`src/rtl/dft_bin_acc_pkg.sv`:
```
// Shared types and default widths for the two-bin DFT accumulator.
// DEF_NCO_LAT must match the latency of the NCO instance paired with this block.
package dft_bin_acc_pkg;
  localparam int DEF_N_LOG2   = 7;
  localparam int DEF_SAMPLE_W = 16;
  localparam int DEF_NCO_W    = 18;
  localparam int DEF_ACC_W    = 42;
  localparam int DEF_NCO_LAT  = 6;
  localparam int POW_W        = 36;
  localparam int MAG_TOP_W    = 18;

  typedef enum logic [2:0] {
    IDLE,
    PRIME,
    ACC,
    FLUSH,
    MAG,
    DONE
  } state_t;
endpackage

```
`src/rtl/dft_bin_acc_cmac_bin.sv`:
```
// One frequency bin: sample times cos/sin, then accumulate re = sum x*cos, im = -sum x*sin.
// clr dominates en and also discards any product already in flight.
module cmac_bin
  import dft_bin_acc_pkg::*;
#(
  parameter int SAMPLE_W = DEF_SAMPLE_W,
  parameter int NCO_W    = DEF_NCO_W,
  parameter int ACC_W    = DEF_ACC_W
) (
  input  logic                       clk,
  input  logic                       rst_n,
  input  logic                       clr,
  input  logic                       en,
  input  logic signed [SAMPLE_W-1:0] sample,
  input  logic signed [NCO_W-1:0]    coef_cos,
  input  logic signed [NCO_W-1:0]    coef_sin,
  output logic signed [ACC_W-1:0]    re,
  output logic signed [ACC_W-1:0]    im
);
  localparam int PROD_W = SAMPLE_W + NCO_W;

  logic signed [PROD_W-1:0] x_ext;
  logic signed [PROD_W-1:0] c_ext;
  logic signed [PROD_W-1:0] s_ext;
  logic signed [PROD_W-1:0] mul_cos;
  logic signed [PROD_W-1:0] mul_sin;
  logic signed [PROD_W-1:0] prod_re_p1;
  logic signed [PROD_W-1:0] prod_im_p1;
  logic                     vld_p1;

  function automatic logic signed [ACC_W-1:0] sext_prod(input logic signed [PROD_W-1:0] p);
    return {{(ACC_W-PROD_W){p[PROD_W-1]}}, p};
  endfunction

  assign x_ext   = PROD_W'(sample);
  assign c_ext   = PROD_W'(coef_cos);
  assign s_ext   = PROD_W'(coef_sin);
  assign mul_cos = x_ext * c_ext;
  assign mul_sin = x_ext * s_ext;

  // Stage 1: full-precision products; the sin product is negated here
  always_ff @(posedge clk or negedge rst_n) begin
    if (!rst_n) vld_p1 <= 1'b0;
    else        vld_p1 <= en && !clr;
  end

  always_ff @(posedge clk) begin
    prod_re_p1 <= mul_cos;
    prod_im_p1 <= -mul_sin;
  end

  // Stage 2: sign-extend and accumulate, wrapping modulo 2^ACC_W
  always_ff @(posedge clk or negedge rst_n) begin
    if (!rst_n) begin
      re <= '0;
      im <= '0;
    end else if (clr) begin
      re <= '0;
      im <= '0;
    end else if (vld_p1) begin
      re <= re + sext_prod(prod_re_p1);
      im <= im + sext_prod(prod_im_p1);
    end
  end
endmodule

```
`src/rtl/dft_bin_acc.sv`:
```
// Two-bin DFT correlator: primes the NCO, streams one frame of samples, hands sums downstream.
// Optional power output enabled by defining DFT_BIN_ACC_MAG_EN.
module dft_bin_acc
  import dft_bin_acc_pkg::*;
#(
  parameter int N_LOG2   = DEF_N_LOG2,
  parameter int SAMPLE_W = DEF_SAMPLE_W,
  parameter int NCO_W    = DEF_NCO_W,
  parameter int ACC_W    = DEF_ACC_W,
  parameter int NCO_LAT  = DEF_NCO_LAT
) (
  input  logic                       CK,
  input  logic                       RST_N,
  input  logic                       START,
  output logic                       NCO_START,
  input  logic signed [NCO_W-1:0]    cos0,
  input  logic signed [NCO_W-1:0]    sin0,
  input  logic signed [NCO_W-1:0]    cos1,
  input  logic signed [NCO_W-1:0]    sin1,
  output logic [N_LOG2-1:0]          RD_ADDR,
  input  logic signed [SAMPLE_W-1:0] RD_DATA,
  output logic                       BUSY,
  output logic                       OUT_VALID,
  input  logic                       OUT_READY,
  output logic signed [ACC_W-1:0]    re0,
  output logic signed [ACC_W-1:0]    im0,
  output logic signed [ACC_W-1:0]    re1,
  output logic signed [ACC_W-1:0]    im1,
  output logic [POW_W-1:0]           pow0,
  output logic [POW_W-1:0]           pow1
);
  localparam int                CNT_W      = (N_LOG2 > 4) ? N_LOG2 : 4;
  localparam logic [CNT_W-1:0]  PRIME_LAST = CNT_W'(NCO_LAT - 1);
  localparam logic [CNT_W-1:0]  ACC_LAST   = CNT_W'((1 << N_LOG2) - 1);
  localparam logic [CNT_W-1:0]  TWO_LAST   = CNT_W'(1);
  localparam logic [N_LOG2-1:0] ADDR_LAST  = '1;

  state_t           state;
  logic [CNT_W-1:0] cnt;
  logic             acc_en;

  // Samples requested during PRIME/ACC land on RD_DATA exactly during the ACC cycles
  assign acc_en = (state == ACC);

  always_ff @(posedge CK or negedge RST_N) begin
    if (!RST_N) begin
      state     <= IDLE;
      cnt       <= '0;
      NCO_START <= 1'b0;
      RD_ADDR   <= '0;
      BUSY      <= 1'b0;
      OUT_VALID <= 1'b0;
    end else begin
      NCO_START <= 1'b0;
      if (START && state != DONE) begin
        state     <= PRIME;
        cnt       <= '0;
        NCO_START <= 1'b1;
        RD_ADDR   <= '0;
        BUSY      <= 1'b1;
        OUT_VALID <= 1'b0;
      end else begin
        case (state)
          PRIME: begin
            if (cnt == PRIME_LAST) begin
              state   <= ACC;
              cnt     <= '0;
              RD_ADDR <= N_LOG2'(1);
            end else begin
              cnt <= cnt + 1'b1;
            end
          end
          ACC: begin
            if (cnt == ACC_LAST) begin
              state   <= FLUSH;
              cnt     <= '0;
              RD_ADDR <= '0;
            end else begin
              cnt <= cnt + 1'b1;
              if (RD_ADDR != ADDR_LAST) RD_ADDR <= RD_ADDR + 1'b1;
            end
          end
          FLUSH: begin
            if (cnt == TWO_LAST) begin
              cnt <= '0;
`ifdef DFT_BIN_ACC_MAG_EN
              state <= MAG;
`else
              state     <= DONE;
              BUSY      <= 1'b0;
              OUT_VALID <= 1'b1;
`endif
            end else begin
              cnt <= cnt + 1'b1;
            end
          end
          MAG: begin
            if (cnt == TWO_LAST) begin
              state     <= DONE;
              cnt       <= '0;
              BUSY      <= 1'b0;
              OUT_VALID <= 1'b1;
            end else begin
              cnt <= cnt + 1'b1;
            end
          end
          DONE: begin
            if (OUT_READY) begin
              state     <= IDLE;
              OUT_VALID <= 1'b0;
            end
          end
          default: ;
        endcase
      end
    end
  end

  // The NCO_START pulse doubles as the accumulator clear
  cmac_bin #(.SAMPLE_W(SAMPLE_W), .NCO_W(NCO_W), .ACC_W(ACC_W)) u_bin0 (
    .clk(CK), .rst_n(RST_N), .clr(NCO_START), .en(acc_en), .sample(RD_DATA),
    .coef_cos(cos0), .coef_sin(sin0), .re(re0), .im(im0)
  );

  cmac_bin #(.SAMPLE_W(SAMPLE_W), .NCO_W(NCO_W), .ACC_W(ACC_W)) u_bin1 (
    .clk(CK), .rst_n(RST_N), .clr(NCO_START), .en(acc_en), .sample(RD_DATA),
    .coef_cos(cos1), .coef_sin(sin1), .re(re1), .im(im1)
  );

`ifdef DFT_BIN_ACC_MAG_EN
  logic [POW_W-1:0] sq_re0_p1;
  logic [POW_W-1:0] sq_im0_p1;
  logic [POW_W-1:0] sq_re1_p1;
  logic [POW_W-1:0] sq_im1_p1;

  function automatic logic [POW_W-1:0] square_top(input logic signed [ACC_W-1:0] acc);
    logic signed [MAG_TOP_W-1:0] top;
    logic signed [POW_W-1:0]     w;
    top = acc[ACC_W-1 -: MAG_TOP_W];
    w   = POW_W'(top);
    return w * w;
  endfunction

  function automatic logic [POW_W-1:0] sat_pow(input logic [POW_W-1:0] a, input logic [POW_W-1:0] b);
    logic [POW_W:0] s;
    s = {1'b0, a} + {1'b0, b};
    return s[POW_W] ? {POW_W{1'b1}} : s[POW_W-1:0];
  endfunction

  // MAG cycle 0: square the top bits of each accumulator
  always_ff @(posedge CK) begin
    if (state == MAG && cnt == '0) begin
      sq_re0_p1 <= square_top(re0);
      sq_im0_p1 <= square_top(im0);
      sq_re1_p1 <= square_top(re1);
      sq_im1_p1 <= square_top(im1);
    end
  end

  // MAG cycle 1: saturating sum of squares
  always_ff @(posedge CK or negedge RST_N) begin
    if (!RST_N) begin
      pow0 <= '0;
      pow1 <= '0;
    end else if (NCO_START) begin
      pow0 <= '0;
      pow1 <= '0;
    end else if (state == MAG && cnt == TWO_LAST) begin
      pow0 <= sat_pow(sq_re0_p1, sq_im0_p1);
      pow1 <= sat_pow(sq_re1_p1, sq_im1_p1);
    end
  end
`else
  assign pow0 = '0;
  assign pow1 = '0;
`endif
endmodule

```
`config.mk`:
```
export PLATFORM = asap7
export DESIGN_NAME = dft_bin_acc
export DESIGN_NICKNAME = d
export VERILOG_FILES = /design/src/rtl/dft_bin_acc_pkg.sv /design/src/rtl/dft_bin_acc_cmac_bin.sv /design/src/rtl/dft_bin_acc.sv
export SDC_FILE = /design/constraint.sdc
export NUM_CORES = 2
export LEC_CHECK = 0
export BUFFER_PORTS_ARGS = -buffer_cell BUFx2_ASAP7_75t_R
export CORE_ASPECT_RATIO = 1.4
export CORE_MARGIN = 1
export CORE_UTILIZATION = 69
export CORNER = BC
export DETAILED_ROUTE_END_ITERATION = 8
export PLACE_DENSITY = 0.95
export SKIP_CTS_REPAIR_TIMING = 1
export SLEW_MARGIN = 30
export SYNTH_ARGS = -nofsm -noshare
export SYNTH_HDL_FRONTEND = slang
export SYNTH_SLANG_ARGS = --single-unit
```
`constraint.sdc`:
```
# times in ps, capacitances in fF
create_clock -name CK -period 2070 [get_ports CK]
set_input_delay 103.5 -clock CK [delete_from_list [all_inputs] [get_ports CK]]
set_output_delay 103.5 -clock CK [all_outputs]
set_load 1 [all_outputs]
```
# After elaboration in Yosys (flattened, before gate mapping)
# Cells that the tools add are included.
[word_totals]
inputBits = 92
word_cells = 89
ff_bits = 325
output_inout_bits = 250
[classes]
n_mux = 32
n_mul = 4
n_eq_ne = 15
add_sub_neg = 8
n_reduce_logical = 15
[ops]
columns = ["cell", "count"]
rows = [
  ["$mux 42", 8],
  ["$add 42x34->42", 4],
  ["$mul 16x18->34", 4],
  ["$neg 34->34", 2],
  ["$mux 7", 8],
  ["$pmux 7 s3", 1],
  ["$mux 3", 5],
  ["$add 7x1->7 const B", 2],
  ["$pmux 7 s2", 1],
  ["$ne 3x3->1 const B", 4],
  ["$pmux 3 s4", 1],
  ["$eq 7x1->1 const B", 1],
  ["$eq 7x3->1 const B", 1],
  ["$eq 7x7->1 const B", 1],
  ["$mux 1", 7],
  ["$ne 7x7->1 const B", 1],
  ["$eq 3x2->1 const B", 2],
  ["$eq 3x3->1 const B", 2],
  ["$reduce_and 3->1", 2],
  ["$reduce_bool 2->1", 3],
  ["$reduce_bool 3->1", 2],
  ["$reduce_and 5->1", 1],
  ["$reduce_bool 5->1", 1],
  ["$ne 4x4->1 const B", 1],
  ["8 further kinds", 9],
]

# Longest topological paths before layout
[logic_depth]
depth_word = 5
mapped_depth = 31
mapped_depth_nobuf = 26

# Cells and area by module
# From an unflattened synthesis, not the netlist that was laid out.
[unflattened]
cells_unflattened = 8344
area_unflattened_um2 = 943.093
[modules_own_cells]
columns = ["mod", "instances", "area_each_um2", "seq_area_each_um2", "cells_each"]
rows = [
  ["cmac_bin at u_bin1", 1, 462.390, 52.051, 4098],
  ["cmac_bin at u_bin0", 1, 455.683, 52.051, 4022],
  ["dft_bin_acc", 1, 25.019, 7.582, 224],
]

# Least setup slack after synthesis
# OpenSTA, ideal clock, no wires.
[synth_path]
path_kind = "input -> register"
startpoint = "input port RD_DATA[1]"
endpoint = "register u_bin0.prod_re_p1[32]"
cell_stages = 29
setup_time_ps = 15.1
path_buffers = 5
t_arrival_ps = 826.8
slack_ps = 1228.1
required_ps = 2054.9
cell_sequence = "BUFx2 -> BUFx2 -> BUFx2 -> BUFx2 -> BUFx2 -> AND2x2 -> FAx1 -> XOR2x2 -> AND3x1 -> NOR2x1 -> FAx1 -> FAx1 -> INVx1 -> FAx1 -> FAx1 -> FAx1 -> INVx1 -> MAJx2 -> MAJx2 -> OA211x2 -> OA31x2 -> OR4x1 -> AO221x1 -> AOI22x1 -> OR3x1 -> AO21x1 -> AO32x1 -> AO32x1 -> XOR2x2"
[synth_between]
elab_chain_cells = 1
[synth_rtl]
columns = ["item", "line_no", "rtl"]
rows = [
  ["start: declaration", "dft_bin_acc.sv:21", "input logic signed [SAMPLE_W-1:0] RD_DATA,"],
  ["$mul 16x18->34", "dft_bin_acc_cmac_bin.sv:38", "assign mul_cos = x_ext * c_ext;"],
  ["named net u_bin0.mul_cos[32]", "dft_bin_acc_cmac_bin.sv:25", "logic signed [PROD_W-1:0] mul_cos;"],
  ["end signal: assignment", "dft_bin_acc_cmac_bin.sv:48", "prod_re_p1 <= mul_cos;"],
  ["end: declaration", "dft_bin_acc_cmac_bin.sv:27", "logic signed [PROD_W-1:0] prod_re_p1;"],
]
# The timed path passes the listed nets, and every way through them passes these cells.
# A chain may end at the register's enable or synchronous reset.

# Final worst setup path
[layout_path]
startpoint = "input port RD_DATA[2]"
endpoint = "register u_bin0.prod_re_p1[32]"
# The elaborated chain is that of the path after synthesis.

==> qor.yml <==
status: "completed"
synth_compound_area_frac: 0.112
syn_area_per_cell_um2: 0.113
gr-usage-all-layers: 0.172
path_common_cell: "FAx1"
m2Wirelength_um: 4880
cp_slowest_cell: "FAx1"
relSlewSlack: 0.296
wl_per_cell_um: 2.47
worstMarginPinSlew_ps: 225
cts_made_buffers: 18
synth_cell_types: 51
clock_latency_ps: 68
rrSetupSlack_ps: 1548
clk_path_buf_depth: 3
path_clk_slew_ps: 15
yosysWarningCount: 1
period_needed_ps: 934
synth_xor_area_frac: 0.142
cts_tree: "built"
netlist_area_um2: 948
yosysSeqAreaShare: 0.117
finalSetupTns_ps: 0
cp-end-kind: "flip-flop"
die_h_um: 45.9
die-area_um2: 1530
insertedDiodeCount: 0
arrival_ps: 989
layout.nets: 9609
path_class: "in -> reg"
critPathBufInv: 5
drt_iter0_drc: 1800
final_hold_viol_count: 0
post-route-util: 0.706
clock_skew_ps: 8.46
grt_max_degree: 110
cap_violations: 0
final_layout_size_suffix_gt1_frac: 0.339
cts.sinks: 325
crit_family: "adder cells"
worstSetupStartpoint: "RD_DATA[2]"
grt_overflow: 0
wl_m4_um: 3440
critPathMaxFanout: 41
synth-simple-area-share: 0.232
vias: 68700
areaGrowthSynthToFinish_pct: 1.86
drc: 0
synthCells: 8419
grt_pass1_vias: 68700
initial_core_util: 0.693
ioPinCount: 342
r2r_start: "u_bin1.im[0]$_DFFE_PN0P_"
synthFlopType: "DFFASRHQNx1"
finalCritPeriodShare: 0.451
drtAntennaViolNets: 0
htreeDepth: 1
setup_viol: 0
grt_pass1_wl_um: 34400
place.gp.congestion: 0.637
rsz0062_at_grt: "false"
viasPerCell: 7.72
whs_ps: 41.4
synth-async-reset-ratio: 0.582
final_cell_mix: "INVx1, FAx1, AND2x2, NAND2x1, XNOR2x2"
max_freq_mhz: 1070
first_pass_iters: 5
critPathLaunchType: "input pin"
core_um2: 1370
fillCellCount: 5577
slew_violations: 0
route.m3.wl_um: 12300
root_buffer: "BUFx16f"
routed_wl_um: 22000
min-delay-start: "RD_ADDR[3]$_DFFE_PN0P_"
io_buffers: 269
die_w_um: 33.3
critical_path.max_stage_delay_ps: 98
required_ps: 2124
top_layer_used: "M7"
rows: 162
final_common_cell: "INVx1"
dpl.hpwl_um: 17300
fin_ws_ps: 1136
synth_comb_area_leader: "adder cells"
synth_seq_cells: 325
preCtsSetupSlack_ps: 1124
hold_path_class: "reg -> reg"
synth_fa_ha_area_frac: 0.263
==> layout make-up <==
cell class                 count  area, µm²  area share
sequential                   325        111       0.115
clock inverter                 7      0.991     0.00103
clock buffer                  25       8.66     0.00897
timing repair buffer         308       24.7      0.0256
multi-input combinational   5581        710       0.736
inverter                    1977       86.5      0.0896
tap                          406       11.8      0.0123
tie                          261       11.4      0.0118
==> through the flow <==
step	instances	area (µm²)
floorplan	8678	960
global placement	8847	954
detailed placement	8853	955
CTS	8885	964
global route	8890	966
finish	8890	966
==> state kept, by name, indices dropped and copies added (netlist names), 34 cells and up <==
name,count
u_bin1.prod_re_p1,34
u_bin0.im,42
u_bin0.re,42
u_bin0.prod_im_p1,34
u_bin1.re,42
u_bin1.im,42
u_bin1.prod_im_p1,34
u_bin0.prod_re_p1,34
==> synth_stat cells, types with 6 or more instances <==
master,n,area [µm²]
AND2x2,834,73.0
AND3x1,253,22.1
AND4x1,36,3.67
AND5x1,16,1.87
AO211x2,7,1.63
AO21x1,228,19.9
AO221x1,19,2.77
AO22x1,22,2.89
AO31x2,6,1.40
AO32x1,34,3.97
AOI211x1,7,1.22
AOI21x1,53,6.18
AOI22x1,8,1.17
BUFx2,510,37.2
BUFx3,11,0.962
BUFx6f,7,1.02
DFFASRHQNx1,189,71.6
DFFHQNx1,136,39.7
FAx1,1045,213
INVx1,1974,86.3
MAJx2,273,35.8
NAND2x1,618,54.1
NAND3x1,6,0.962
NOR2x1,188,16.4
OA211x2,117,13.6
OA21x2,192,19.6
OA222x2,9,1.57
OA22x2,25,3.65
OA31x2,8,1.75
OAI21x1,176,20.5
OAI22x1,21,3.06
OR2x2,225,19.7
OR3x1,249,21.8
OR4x1,37,3.78
OR5x1,14,1.63
XNOR2x1,14,2.45
XNOR2x2,533,85.5
XOR2x2,291,46.7
==> kinds of logic (layout without fill, tap and decap cells) <==
logic type	Yosys count	in the layout
AND/OR/NAND/NOR	2484	2484
buffers and inverters	2511	2317
AO/OA/AOI/OAI	940	940
XOR/XNOR	839	839
adder cells (fa/ha/maj)	1318	1318
flip-flops	325	325
other	2	261
==> worst paths after layout <==
kind,end,depth (start not counted)
max reg2reg,u_bin1.im[36]$_DFFE_PN0P_,23
min in group asynchronous,u_bin0.re[41]$_DFFE_PN0P_,1
max in group asynchronous,u_bin0.im[18]$_DFFE_PN0P_,3
min reg2reg,RD_ADDR[3]$_DFFE_PN0P_,1
max,u_bin0.prod_re_p1[32]$_DFF_P_,25
min,RD_ADDR[3]$_DFFE_PN0P_,1
==> routing by layer <==
layer / track usage / up-vias
M1: - / 22800
M6: 0.0000809 / 10
M4: 0.0462 / 1046
M5: 0.0654 / 28
M3: 0.400 / 6724
M2: 0.319 / 38000
M7: 0.00151 / -
Power is not shown: default switching activity piles up to over one toggle a cycle in this logic, so the estimate is an artifact.
